<file path="config.mk">
export PLATFORM = ihp-sg13g2
export DESIGN_NAME = led_bcm_scheduler
export DESIGN_NICKNAME = d
export VERILOG_FILES = /design/src/rtl/led_bcm_scheduler_pkg.sv /design/src/rtl/led_bcm_scheduler_slot_counter.sv /design/src/rtl/led_bcm_scheduler.sv
export SDC_FILE = /design/constraint.sdc
export NUM_CORES = 1
export LEC_CHECK = 0
export ABC_AREA = 1
export BUFFER_PORTS_ARGS = -buffer_cell sg13g2_buf_2
export CAP_MARGIN = 40
export CORE_AREA = 17 17 98 101
export DETAILED_ROUTE_END_ITERATION = 7
export DIE_AREA = 0 0 115 118
export PLACE_DENSITY_LB_ADDON = 0.2
export SLEW_MARGIN = 10
export SYNTH_ARGS = -nofsm -noshare
export SYNTH_HDL_FRONTEND = slang
export SYNTH_SLANG_ARGS = --single-unit
</file>
<file path="constraint.sdc">
create_clock -name clk -period 1.8 [get_ports clk]
set_clock_uncertainty 0.05 [all_clocks]
set_input_delay 0.18 -clock clk [delete_from_list [all_inputs] [get_ports clk]]
set_output_delay 0.18 -clock clk [all_outputs]
set_load 0.01 [all_outputs]
</file>
<file path="src/rtl/led_bcm_scheduler_pkg.sv">
// Shared definitions for the HUB75 BCM scheduler: FSM encodings, panel
// geometry and the bit-plane weighting used to size on-time.
package led_bcm_scheduler_pkg;

  typedef enum logic [4:0] {
    S_IDLE    = 5'b00001,
    S_FILL    = 5'b00010,
    S_LATCH   = 5'b00100,
    S_DISPLAY = 5'b01000,
    S_BLANK   = 5'b10000
  } state_e;

  localparam int ADDR_BITS = 5;
  localparam int COLUMNS   = 64;

  // On-time of bit-plane p in clk cycles.
  function automatic int unsigned plane_weight(input int unsigned base_ticks,
                                               input int unsigned plane);
    return base_ticks << plane;
  endfunction

endpackage

</file>
<file path="src/rtl/led_bcm_scheduler_slot_counter.sv">
// {addr,plane} slot pointer: plane advances fastest, then row address,
// wrapping from the last slot back to (0,0).
module bcm_slot_counter #(
  parameter int PLANES    = 8,
  parameter int ADDR_BITS = 5,
  localparam int PW       = $clog2(PLANES)
) (
  input  logic                 clk,
  input  logic                 resetn,
  input  logic                 clear,
  input  logic                 advance,
  output logic [ADDR_BITS-1:0] addr,
  output logic [PW-1:0]        plane,
  output logic                 at_origin
);
  import led_bcm_scheduler_pkg::*;

  logic [ADDR_BITS-1:0] addr_r;
  logic [PW-1:0]        plane_r;
  logic [ADDR_BITS-1:0] next_addr_s;
  logic [PW-1:0]        next_plane_s;

  // Look-ahead to the slot after the current one; address wraps naturally.
  always_comb begin
    next_addr_s  = addr_r;
    next_plane_s = plane_r;
    if (plane_r == PW'(PLANES - 1)) begin
      next_plane_s = {PW{1'b0}};
      next_addr_s  = addr_r + ADDR_BITS'(1);
    end else begin
      next_plane_s = plane_r + PW'(1);
      next_addr_s  = addr_r;
    end
  end

  // Pointer register: cleared on a fresh start, stepped on each new request.
  always_ff @(posedge clk or negedge resetn) begin
    if (!resetn) begin
      addr_r  <= {ADDR_BITS{1'b0}};
      plane_r <= {PW{1'b0}};
    end else if (clear) begin
      addr_r  <= {ADDR_BITS{1'b0}};
      plane_r <= {PW{1'b0}};
    end else if (advance) begin
      addr_r  <= next_addr_s;
      plane_r <= next_plane_s;
    end else begin
      addr_r  <= addr_r;
      plane_r <= plane_r;
    end
  end

  assign addr      = addr_r;
  assign plane     = plane_r;
  assign at_origin = (addr_r == {ADDR_BITS{1'b0}}) && (plane_r == {PW{1'b0}});

endmodule

</file>
<file path="src/rtl/led_bcm_scheduler.sv">
// HUB75 binary-coded-modulation scheduler: overlaps the column shift of the
// next slot with the on-time of the current one and drives blank/latch/addr.
module led_bcm_scheduler #(
  parameter int PLANES     = 8,
  parameter int ADDR_BITS  = led_bcm_scheduler_pkg::ADDR_BITS,
  parameter int BASE_TICKS = 16
) (
  input  logic                       clk,
  input  logic                       resetn,
  input  logic                       enable,
  output logic                       shift_req,
  output logic [ADDR_BITS-1:0]       shift_addr,
  output logic [$clog2(PLANES)-1:0]  shift_plane,
  input  logic                       shift_done,
  output logic                       led_blank,
  output logic                       led_latch,
  output logic [ADDR_BITS-1:0]       led_addr,
  output logic                       frame_start,
  output logic                       busy
);
  import led_bcm_scheduler_pkg::*;

  localparam int PW = $clog2(PLANES);
  localparam int TW = $clog2(BASE_TICKS) + PLANES;

  state_e               state_r, state_nxt;
  logic [TW-1:0]        timer_r;
  logic                 pending_r, done_flag_r;
  logic                 shift_req_r, led_blank_r, led_latch_r, frame_start_r, busy_r;
  logic [ADDR_BITS-1:0] led_addr_r;
  logic                 start_req_s, next_req_s, at_origin_s;
  logic [ADDR_BITS-1:0] slot_addr_s;
  logic [PW-1:0]        slot_plane_s;

  // The pointer always names the most recently requested slot, which is
  // also the slot the next LATCH presents.
  assign start_req_s = (state_r == S_IDLE) && enable;
  assign next_req_s  = (state_r == S_LATCH) && enable;

  bcm_slot_counter #(
    .PLANES    (PLANES),
    .ADDR_BITS (ADDR_BITS)
  ) u_slot (
    .clk       (clk),
    .resetn    (resetn),
    .clear     (start_req_s),
    .advance   (next_req_s),
    .addr      (slot_addr_s),
    .plane     (slot_plane_s),
    .at_origin (at_origin_s)
  );

  // Next-state decode.
  always_comb begin
    state_nxt = state_r;
    case (state_r)
      S_IDLE:    if (enable) state_nxt = S_FILL; else state_nxt = S_IDLE;
      S_FILL:    if (shift_done) state_nxt = S_LATCH; else state_nxt = S_FILL;
      S_LATCH:   state_nxt = S_DISPLAY;
      S_DISPLAY: if (timer_r == {TW{1'b0}}) state_nxt = S_BLANK; else state_nxt = S_DISPLAY;
      S_BLANK: begin
        if (!pending_r)                     state_nxt = S_IDLE;
        else if (done_flag_r || shift_done) state_nxt = S_LATCH;
        else                                state_nxt = S_BLANK;
      end
      default:   state_nxt = S_IDLE;
    endcase
  end

  // State register.
  always_ff @(posedge clk or negedge resetn) begin
    if (!resetn) state_r <= S_IDLE;
    else         state_r <= state_nxt;
  end

  // Pin-facing outputs are registered from the next state so they align with it.
  always_ff @(posedge clk or negedge resetn) begin
    if (!resetn) begin
      led_blank_r   <= 1'b1;
      led_latch_r   <= 1'b0;
      led_addr_r    <= {ADDR_BITS{1'b0}};
      frame_start_r <= 1'b0;
      busy_r        <= 1'b0;
      shift_req_r   <= 1'b0;
    end else begin
      led_blank_r   <= (state_nxt != S_DISPLAY);
      led_latch_r   <= (state_nxt == S_LATCH);
      frame_start_r <= (state_nxt == S_LATCH) && at_origin_s;
      busy_r        <= (state_nxt != S_IDLE);
      shift_req_r   <= start_req_s || next_req_s;
      if (state_nxt == S_LATCH) led_addr_r <= slot_addr_s;
      else                      led_addr_r <= led_addr_r;
    end
  end

  // Timer is loaded during LATCH and counts the DISPLAY cycles down to zero.
  always_ff @(posedge clk or negedge resetn) begin
    if (!resetn) begin
      timer_r <= {TW{1'b0}};
    end else if (state_r == S_LATCH) begin
      timer_r <= TW'(plane_weight(BASE_TICKS, 32'(slot_plane_s)) - 32'd1);
    end else if ((state_r == S_DISPLAY) && (timer_r != {TW{1'b0}})) begin
      timer_r <= timer_r - TW'(1);
    end else begin
      timer_r <= timer_r;
    end
  end

  // An early shift_done is remembered so BLANK only lasts the minimum dead time.
  always_ff @(posedge clk or negedge resetn) begin
    if (!resetn) begin
      pending_r   <= 1'b0;
      done_flag_r <= 1'b0;
    end else begin
      if (state_r == S_LATCH)        pending_r <= enable;
      else if (state_nxt == S_IDLE)  pending_r <= 1'b0;
      else                           pending_r <= pending_r;

      if (state_nxt == S_LATCH)
        done_flag_r <= 1'b0;
      else if (shift_done && pending_r && ((state_r == S_DISPLAY) || (state_r == S_BLANK)))
        done_flag_r <= 1'b1;
      else
        done_flag_r <= done_flag_r;
    end
  end

  assign shift_req   = shift_req_r;
  assign shift_addr  = slot_addr_s;
  assign shift_plane = slot_plane_s;
  assign led_blank   = led_blank_r;
  assign led_latch   = led_latch_r;
  assign led_addr    = led_addr_r;
  assign frame_start = frame_start_r;
  assign busy        = busy_r;

endmodule

</file>
# Word level (Yosys, flattened, before mapping)
# Cells that the tools add are included.
# W data, S select, Z words.
# classes
muxes	18
shift	1
n_reduce_logical	20
n_eq_ne	10
n_addsub	4
# ops
op	n
$mux W5	6
$pmux W5 S5	1
$mux W12	2
$sub A12 B1 Y12 const B	2
$logic_not A12 Y1	1
$mux W3	4
$reduce_bool A12 Y1	1
$shl A5 B3 Y12 const A	1
$eq A5 B1 Y1 const B	2
$eq A5 B3 Y1 const B	2
$reduce_bool A2 Y1	5
$logic_and A1 B1 Y1	7
$add A5 B1 Y5 const B	1
$eq A5 B2 Y1 const B	1
$eq A5 B4 Y1 const B	1
$eq A5 B5 Y1 const B	1
$logic_not A5 Y1	1
$ne A5 B1 Y1 const B	1
$ne A5 B4 Y1 const B	1
$mux W1	4
$add A3 B1 Y3 const B	1
$eq A3 B3 Y1 const B	1
$logic_not A3 Y1	1
$logic_or A1 B1 Y1	3
other kinds (2)	2
# word_totals
word_cells	65
ff_bits	37
in_bits	4

# Logic depth before layout (Yosys ltp)
# Gate-level depths: netlist of the first run.
# depth
word_depth	7
mapped_depth	13

# Hierarchy
# From an unflattened synthesis of the first run, not the netlist that was laid out.
# hier_totals
hier_cells	215
area_unflattened_um2	3333.0
# by_module_without_submodules
mod	cells_per_inst	area_each_um2	instances
led_bcm_scheduler	163	2569.1	1
bcm_slot_counter	52	763.9	1

# Worst setup path before layout of the first run
# No wires, ideal clock.
# synth_path
kind	register to register
startpoint	reg led_latch (netlist name)
endpoint	reg timer_r[11]
path_stages_with_launch	13
t_arrival_ns	1.239
path_buffers	0
setup_time_ns	0.118
synth_period_minus_slack_ns	1.406
path_slack_ns	0.394
path_cell_list	dfrbpq_1 inv_2 nor3_2 nand2_2 o21ai_1 nand2_2 nor3_2 nand3_1 nor2b_2 nand2_1 nand2_1 nand3_1 nand2_1
# synth_lines
item	line	rtl
end signal, assigned	led_bcm_scheduler.sv:99	timer_r <= {TW{1'b0}};
end signal, assigned	led_bcm_scheduler.sv:101	timer_r <= TW'(plane_weight(BASE_TICKS, 32'(slot_plane_s)) - 32'd1);
end signal, assigned	led_bcm_scheduler.sv:103	timer_r <= timer_r - TW'(1);
end, declared	led_bcm_scheduler.sv:27	logic [TW-1:0] timer_r;

==> flow_metrics.tcl, run 1 <==
set metrics [dict create \
    antenna_found_initial 0 \
    ys_seq_area_share_pct 55.2 \
    arrival_ps 1630 \
    ir_drop_mv 5.69 \
    cap_violations 0 \
    final_cells 251 \
    io_pins 22 \
    hold_viol 0 \
    worstPathCellList "inv_2, nor3_2, nand2_2, buf_2, nor2_2, nand2_1, nor2_1, inv_1, nor2_1, nand2_1, o21ai_1, a21oi_1" \
    grt_pass1_vias 1487 \
    post-route-period-util_pct 88.1 \
    max_freq_mhz 630 \
    grt_max_degree 9 \
    reg2reg_depth 12 \
    tightest_slew_ps 264 \
    overflow 0 \
    die_area_um2 13600 \
    path_buf_inv 3 \
    relSlewSlack_pct 89.5 \
    synth_area_um2 3200 \
    crit_type "reg2reg" \
    finalSetupViolations 0 \
    syn_avg_cell_area_um2 15.4 \
    cts_tree "done" \
    ys.flop_type "dfrbpq_1" \
    core_um2 6400 \
    rr_endpoint "u_slot.addr[2]" \
    firstDrtPassIters 4 \
    placed_area_um2 3440 \
    yosysWarningCount 1 \
    p_leak_nw 189 \
    final_layout_size_suffix_gt1_share_pct 16.3 \
    cts-buffers-inserted 9 \
    worstSetupEndpointType "flop" \
    drt-initial-drc-count 151 \
    yosysTopAreaCell "dfrbpq_1" \
    drv_fanout 0 \
    clk_pin_slew_ps 40 \
    hold_class "in2reg" \
    diodes 0 \
    synth.area.top_cells "dfrbpq_1, nand2_1, inv_1, nor2_1, o21ai_1" \
    dp_cells 237 \
    min_path_cells 2 \
    worst_path_max_delay_cell "dfrbpq_1" \
    port-buffer-count 21 \
    wire_per_inst_um 21.0 \
    start_util_pct 49.9 \
    slew_viol_final 0 \
    fillers 365 \
    synth_common_cells "dfrbpq_1, inv_1, nand2_1" \
    insertion_delay_ps 220 \
    htree_levels 3 \
    crit_path_max_fanout 8 \
    die_h_um 118 \
    holdBufCountCts 0 \
    layout_min_cycle_time_ps 1590 \
    clockBufferDepth 2 \
    synth.most_common_cell "dfrbpq_1" \
    tap_cells 0 \
    postRouteAntennaNets 0 \
    nNetsFinal 253 \
    yosysTopAreaCellShare_pct 55.2 \
    hold_start "shift_done" \
    finalSetupTns_ps 0 \
    clock_sinks 36 \
    finalWeightedCongestion 0.485 \
    worstPathRequired_ps 1850 \
    cts_root_buf "buf_4" \
    vias 1477 \
    status "finished clean" \
    hold-path-endpoint "state_r[1]" \
    final_area_um2 3610 \
    cp-startpoint "led_latch" \
    grt_pass1_wl_um 8740 \
    power_density_nw_per_um2 652 \
    drc_errors 0 \
    crit-reg2reg-launch "led_latch" \
    die_x_um 115 \
    critical-path-top-delay-family "simple AND/OR/NAND/NOR gates" \
    hpwl_um 4080 \
    ff2ff_setup_slack_ps 210 \
    holdWs_ps 75.8 \
    postSynthCellCount 208 \
    layout-area-overhead-vs-synth_pct 12.8 \
    cp-start-kind "flop" \
    rsz0062_at_grt "no" \
    totalWireLength_um 5280 \
    ys_ff_latch 36 \
    critPathMaxStageDelay_ps 230 \
    grt_usage_pct 5.87 \
    rows 21 \
    fin_util_pct 56.3 \
    syn_nets 212 \
    ys_types 24 \
    vias_per_cell 5.88 \
]
-- state kept, by name (all words and copies together) (netlist names) --
register      count
done_flag_r       1
u_slot.addr       5
led_blank         1
pending_r         1
timer_r          12
shift_req         1
state_r           4
led_latch         1
frame_start       1
u_slot.plane      3
busy              1
led_addr          5
-- layout make-up --
type / count / area [um2] / share of cell area, %
multi-input cells: 133 / 1210 / 33.6
inverters: 36 / 200 / 5.54
clock buffers: 9 / 131 / 3.62
repair buffers: 33 / 279 / 7.75
flip-flops and latches: 36 / 1760 / 48.9
clock inverters: 4 / 21.8 / 0.604
-- worst max path at each step --
stage                           to  cells past startpoint
floorplan              timer_r[11]                     12
global placement       timer_r[11]                     13
detailed placement     timer_r[11]                     13
CTS                    timer_r[11]                     13
global route        u_slot.addr[2]                     12
finish              u_slot.addr[2]                     12
-- per-layer routing --
layer,wire length (um),vias to the layer above,part of all wire [%],GRT usage [%]
Metal5,0,-,0,0
Metal4,130,0,2.5,0.0681
Metal3,2530,36,48,10.2
Metal2,2620,647,50,13.4
Metal1,-,794,-,-
-- worst register-to-register path, stage by stage (launching register included) --
cell	delay (ps)
dfrbpq_1	230
inv_2	50
nor3_2	90
nand2_2	120
buf_2	150
nor2_2	120
nand2_1	80
nor2_1	110
inv_1	80
nor2_1	110
nand2_1	110
o21ai_1	110
a21oi_1	50
-- timing repair --
| item | 4_1_cts | 5_1_grt |
|---|---|---|
| setup endpoints to repair | 0 | 3 |
| setup buffers | 0 | 1 |
| gates resized for setup | 0 | 1 |
-- cells in the final DEF (no fill, tap or decap) --
cell	n
inv_1	38
dfrbpq_1	36
nand2_1	28
nor2_1	23
buf_2	22
o21ai_1	18
a21oi_1	14
nor3_1	12
buf_1	11
buf_4	9
a22oi_1	7
nand3_1	6
nor4_1	4
nand2_2	3
nand4_1	2
inv_2	2
nor2_2	2
nor3_2	2
nand3b_1	2
xnor2_1	2
a21o_1	2
xor2_1	2
nor2b_1	1
mux2_1	1
nor2b_2	1
or2_1	1
-- cells by family after synthesis --
logic type / share of synthesized area [%]
simple gates: 23.2
compound gates: 12.3
buf+inv: 6.93
flops: 55.2
xor+xnor: 1.82
mux: 0.568
-- where the power goes --
part	internal (mW)	switching, mW
clock network	0.190	0.189
logic	0.211	0.299
registers	1.38	0.0794
total	1.78	0.568
-- stage by stage --
step                      setup WS (ps)  total power, mW
after floorplan                     394             1.81
after global placement              272             1.98
after detailed placement            168             1.98
after CTS                           138             2.36
after global routing               53.8             2.48
final                               214             2.35
Note: power is estimated with default switching activity, not from simulation.
==> inputs of run 2 (changes only) <==
--- a/config.mk
+++ b/config.mk
@@ -8,9 +8,11 @@
 export ABC_AREA = 1
 export BUFFER_PORTS_ARGS = -buffer_cell sg13g2_buf_2
 export CAP_MARGIN = 40
-export CORE_AREA = 17 17 98 101
+export CELL_PAD_IN_SITES_DETAIL_PLACEMENT = 0
+export CELL_PAD_IN_SITES_GLOBAL_PLACEMENT = 1
+export CORE_AREA = 20 20 106 109
 export DETAILED_ROUTE_END_ITERATION = 7
-export DIE_AREA = 0 0 115 118
+export DIE_AREA = 0 0 126 129
 export PLACE_DENSITY_LB_ADDON = 0.2
 export SLEW_MARGIN = 10
 export SYNTH_ARGS = -nofsm -noshare
==> flow_metrics.tcl, run 2 (synthesis results as in run 1) <==
set metrics [dict create \
    status "finished clean" \
    combPwrFrac_pct 21.8 \
    layout_setup_ws_ps 251 \
    core_um2 7110 \
    crit_path_max_fanout 8 \
    post-route-period-util_pct 86.0 \
    grt_pass1_vias 1541 \
    rsz0062_at_grt "no" \
    cts_root_buf "buf_4" \
    cp-start-kind "flop" \
    holdBufCountCts 0 \
    firstDrtPassIters 4 \
    htree_levels 3 \
    largest_reg_flops 12 \
    preCtsSetupSlack_ps 274 \
    port-buffer-count 21 \
    worstPathRequired_ps 1860 \
    finalWeightedCongestion 0.480 \
    power_density_nw_per_um2 653 \
    grt_max_degree 9 \
    arrival_ps 1610 \
    hold_viol 0 \
    total_power_mw 2.35 \
    final_cells 250 \
    internal_power_mw 1.78 \
    diodes 0 \
    hold_class "in2reg" \
    relSlewSlack_pct 88.7 \
    clock_sinks 36 \
    cts_tree "done" \
    tap_cells 0 \
    antenna_found_initial 0 \
    finalSetupViolations 0 \
    die_area_um2 16300 \
    p_switching_uw 568 \
    cap_violations 0 \
    drt-initial-drc-count 85 \
    finalSetupTns_ps 0 \
    power.clock.fraction_pct 16.0 \
    start_util_pct 45.0 \
    layout-area-overhead-vs-synth_pct 12.5 \
    drv_fanout 0 \
    vias 1488 \
    hpwl_um 4530 \
    nNetsFinal 252 \
    crit_type "reg2reg" \
    final_cell_mix "inv_1, dfrbpq_1, nand2_1" \
    postRouteAntennaNets 0 \
    wire_per_inst_um 23.0 \
    die_h_um 129 \
    p_seq_share_pct 62.2 \
    final_common_cell "inv_1" \
    clockBufferDepth 2 \
    insertion_delay_ps 220 \
    cts_setup_buffers 0 \
    overflow 0 \
    drc_errors 0 \
    grt_pass1_wl_um 9500 \
    p_leak_nw 235 \
    max_freq_mhz 646 \
    cts_resized 0 \
    rows 22 \
    cts-buffers-inserted 9 \
    die_x_um 126 \
    fin_util_pct 50.6 \
    clk_pin_slew_ps 40 \
    dp_cells 237 \
    fillers 414 \
    io_pins 22 \
    vias_per_cell 5.95 \
    ir_drop_mv 7.16 \
    slew_viol_final 0 \
    final_layout_size_suffix_gt1_share_pct 16.0 \
    swShare_pct 24.2 \
    totalWireLength_um 5750 \
    layout_min_cycle_time_ps 1550 \
    tightest_slew_ps 284 \
    grt_usage_pct 5.43 \
    regMostFlops "timer_r" \
    worstSetupEndpointType "flop" \
]
==> run 2: cell count changes in the layout (fill, tap and decap cells not counted) <==
cell,change
buf_2,-1
==> run 2: path summary, 6_finish.rpt <==
check	start	endpoint	slack (ps)	cells after the start
min reg2reg	done_flag_r	done_flag_r	240	2
max	led_latch	timer_r[11]	250	12
max in group asynchronous	resetn	shift_req	1020	3
min in group asynchronous	resetn	timer_r[8]	130	1
min	shift_done	state_r[1]	80	2
max reg2reg	led_latch	timer_r[11]	250	12
==> run 2: metrics by stage <==
stage,hold WS [ps],area [um2]
finish,75.5,3600
global route,59.3,3600
CTS,63.3,3600
detailed placement,237,3440
global placement,232,3440
floorplan,211,3200
==> run 2: final cells by class <==
class,instances,area (um2),share of cell area [%]
clock inverters,4,21.8,0.605
multi-input cells,133,1210,33.7
repair buffers,32,270,7.52
inverters,36,200,5.55
flip-flops and latches,36,1760,49.0
clock buffers,9,131,3.63
==> run 2: worst max-delay path, stage by stage (launching register included) <==
cell and delay [ps]:
dfrbpq_1 220, inv_2 50, nor3_2 100, nand2_2 130, o21ai_1 110, nand2_2 120, nor3_2 140, nand3_1 190
nor2b_2 110, nand2_1 70, nand2_1 40, nand3_1 70, nand2_1 40
==> run 2: power groups by stage <==
stage	logic, mW	clock network (mW)	registers [mW]
after floorplan	0.344	0	1.47
after global placement	0.505	0	1.47
after detailed placement	0.513	0	1.48
after CTS	0.520	0.391	1.46
after global routing	0.594	0.428	1.48
final	0.513	0.376	1.46
==> run 2: metal layers <==
metal	up-vias	share of wire, %	wire length (um)	GRT usage (%)
Metal5	-	0	0	0
Metal4	0	2.9	169	0
Metal3	34	43	2490	8.07
Metal2	663	54	3090	14.6
Metal1	791	-	-	-
==> inputs of run 3 (changes only) <==
--- a/config.mk
+++ b/config.mk
@@ -6,13 +6,13 @@
 export NUM_CORES = 1
 export LEC_CHECK = 0
 export ABC_AREA = 1
-export BUFFER_PORTS_ARGS = -buffer_cell sg13g2_buf_2
-export CAP_MARGIN = 40
+export CAP_MARGIN = 20
 export CELL_PAD_IN_SITES_DETAIL_PLACEMENT = 0
 export CELL_PAD_IN_SITES_GLOBAL_PLACEMENT = 1
-export CORE_AREA = 20 20 106 109
+export CORE_AREA = 20 20 103 106
 export DETAILED_ROUTE_END_ITERATION = 7
-export DIE_AREA = 0 0 126 129
+export DIE_AREA = 0 0 123 126
+export DONT_BUFFER_PORTS = 1
 export PLACE_DENSITY_LB_ADDON = 0.2
 export SLEW_MARGIN = 10
 export SYNTH_ARGS = -nofsm -noshare
==> flow_metrics.tcl, run 3 (synthesis results as in run 1) <==
set metrics [dict create \
    start_util_pct 46.5 \
    totalWireLength_um 5520 \
    antenna_found_initial 0 \
    hold_start "shift_done" \
    cp-start-kind "flop" \
    reg2reg_depth 12 \
    hold-path-endpoint "state_r[4]" \
    fillers 398 \
    status "finished with violations" \
    finalSetupTns_ps 0 \
    die_x_um 123 \
    hold_class "in2reg" \
    io_pins 22 \
    htree_levels 3 \
    regMostFlops "timer_r" \
    insertion_delay_ps 230 \
    cts_root_buf "buf_4" \
    cts_setup_buffers 0 \
    rr_endpoint "timer_r[11]" \
    worstSetupEndpointType "flop" \
    relSlewSlack_pct 83.6 \
    drt-initial-drc-count 96 \
    clock_sinks 36 \
    cts_tree "done" \
    clk_pin_slew_ps 40 \
    port-buffer-count 0 \
    drc_errors 0 \
    die_area_um2 15500 \
    cts_resized 0 \
    final_layout_size_suffix_gt1_share_pct 8.33 \
    postRouteAntennaNets 0 \
    cap_violations 0 \
    ff2ff_setup_slack_ps 180 \
    slew_viol_final 0 \
    finalWeightedCongestion 0.517 \
    holdWs_ps 84.6 \
    power_density_nw_per_um2 670 \
    crit-reg2reg-launch "led_latch" \
    vias 1431 \
    cts-buffers-inserted 9 \
    grt_usage_pct 5.26 \
    grt_pass1_vias 1455 \
    diodes 0 \
    ir_drop_mv 5.15 \
    layout-area-overhead-vs-synth_pct 7.50 \
    final_cells 228 \
    grt_max_degree 37 \
    crit_path_max_fanout 8 \
    fin_util_pct 50.0 \
    p_leak_nw 228 \
    worstPathRequired_ps 1860 \
    post-route-period-util_pct 90.2 \
    grt_pass1_wl_um 8860 \
    clockBufferDepth 2 \
    dr_wl_metal3_um 2250 \
    largest_reg_flops 12 \
    layout_min_cycle_time_ps 1620 \
    drv_fanout 3 \
    finalSetupViolations 0 \
    dp_cells 211 \
    tap_cells 0 \
    rsz0062_at_grt "no" \
    hpwl_um 4120 \
    failed_checks "fanout limit" \
    overflow 0 \
    holdBufCountCts 1 \
    die_h_um 126 \
    wl_metal2_um 3120 \
    final_common_cell "inv_1" \
    core_um2 6870 \
    max_freq_mhz 616 \
    firstDrtPassIters 4 \
    tightest_slew_ps 412 \
    final_cell_mix "inv_1, dfrbpq_1, nand2_1" \
    crit_type "reg2reg" \
    rows 22 \
    final_area_um2 3430 \
    wire_per_inst_um 24.2 \
    arrival_ps 1690 \
    placed_area_um2 3220 \
    route.metal4.wl_um 150 \
    hold_viol 0 \
    nNetsFinal 230 \
    min_path_cells 3 \
    vias_per_cell 6.28 \
]
run 3: cell count changes in the layout (fill, tap and decap cells not counted), sizes merged:
cell,delta
buf,-26
dlygate4sd3,+4
run 3: worst max-delay path by stage:
stage / from / cells after the start / to
finish: led_latch / 12 / timer_r[11]
global route: led_latch / 12 / timer_r[11]
CTS: led_latch / 12 / timer_r[11]
detailed placement: led_latch / 12 / timer_r[11]
global placement: u_slot.plane[2] / 10 / timer_r[10]
floorplan: led_latch / 12 / timer_r[11]
run 3: power breakdown:
group	internal [mW]	switching (mW)	total [mW]
clock	0.189	0.181	0.371
combinational	0.175	0.270	0.444
sequential	1.38	0.102	1.49
total	1.75	0.553	2.30
run 3: area by class of cell:
class / instances / area (um2) / share of cell area [%]
clock buffers: 9 / 131 / 3.80
clock inverters: 4 / 21.8 / 0.634
inverters: 36 / 200 / 5.81
multi-input cells: 133 / 1210 / 35.2
flip-flops and latches: 36 / 1760 / 51.3
repair buffers: 10 / 109 / 3.17
run 3: metal layers:
metal   GRT usage, %  share of wire, %
Metal5             0                 0
Metal4         0.341               2.7
Metal3          7.63                41
Metal2          14.0                57
run 3: through the flow:
stage               total power, mW  worst slack (ps)
floorplan                      1.81               394
CTS                            2.31               186
finish                         2.30               176
detailed placement             1.93               194
global placement               1.92               268
global route                   2.43              11.2
run 3: critical path: stages (launching register included):
cell,delay [ps]
dfrbpq_1,250
inv_2,60
nor3_2,100
nand2_2,140
o21ai_1,120
nand2_2,130
nor3_2,160
nand3_1,190
nor2b_2,110
nand2_1,70
nand2_1,40
nand3_1,70
nand2_1,40
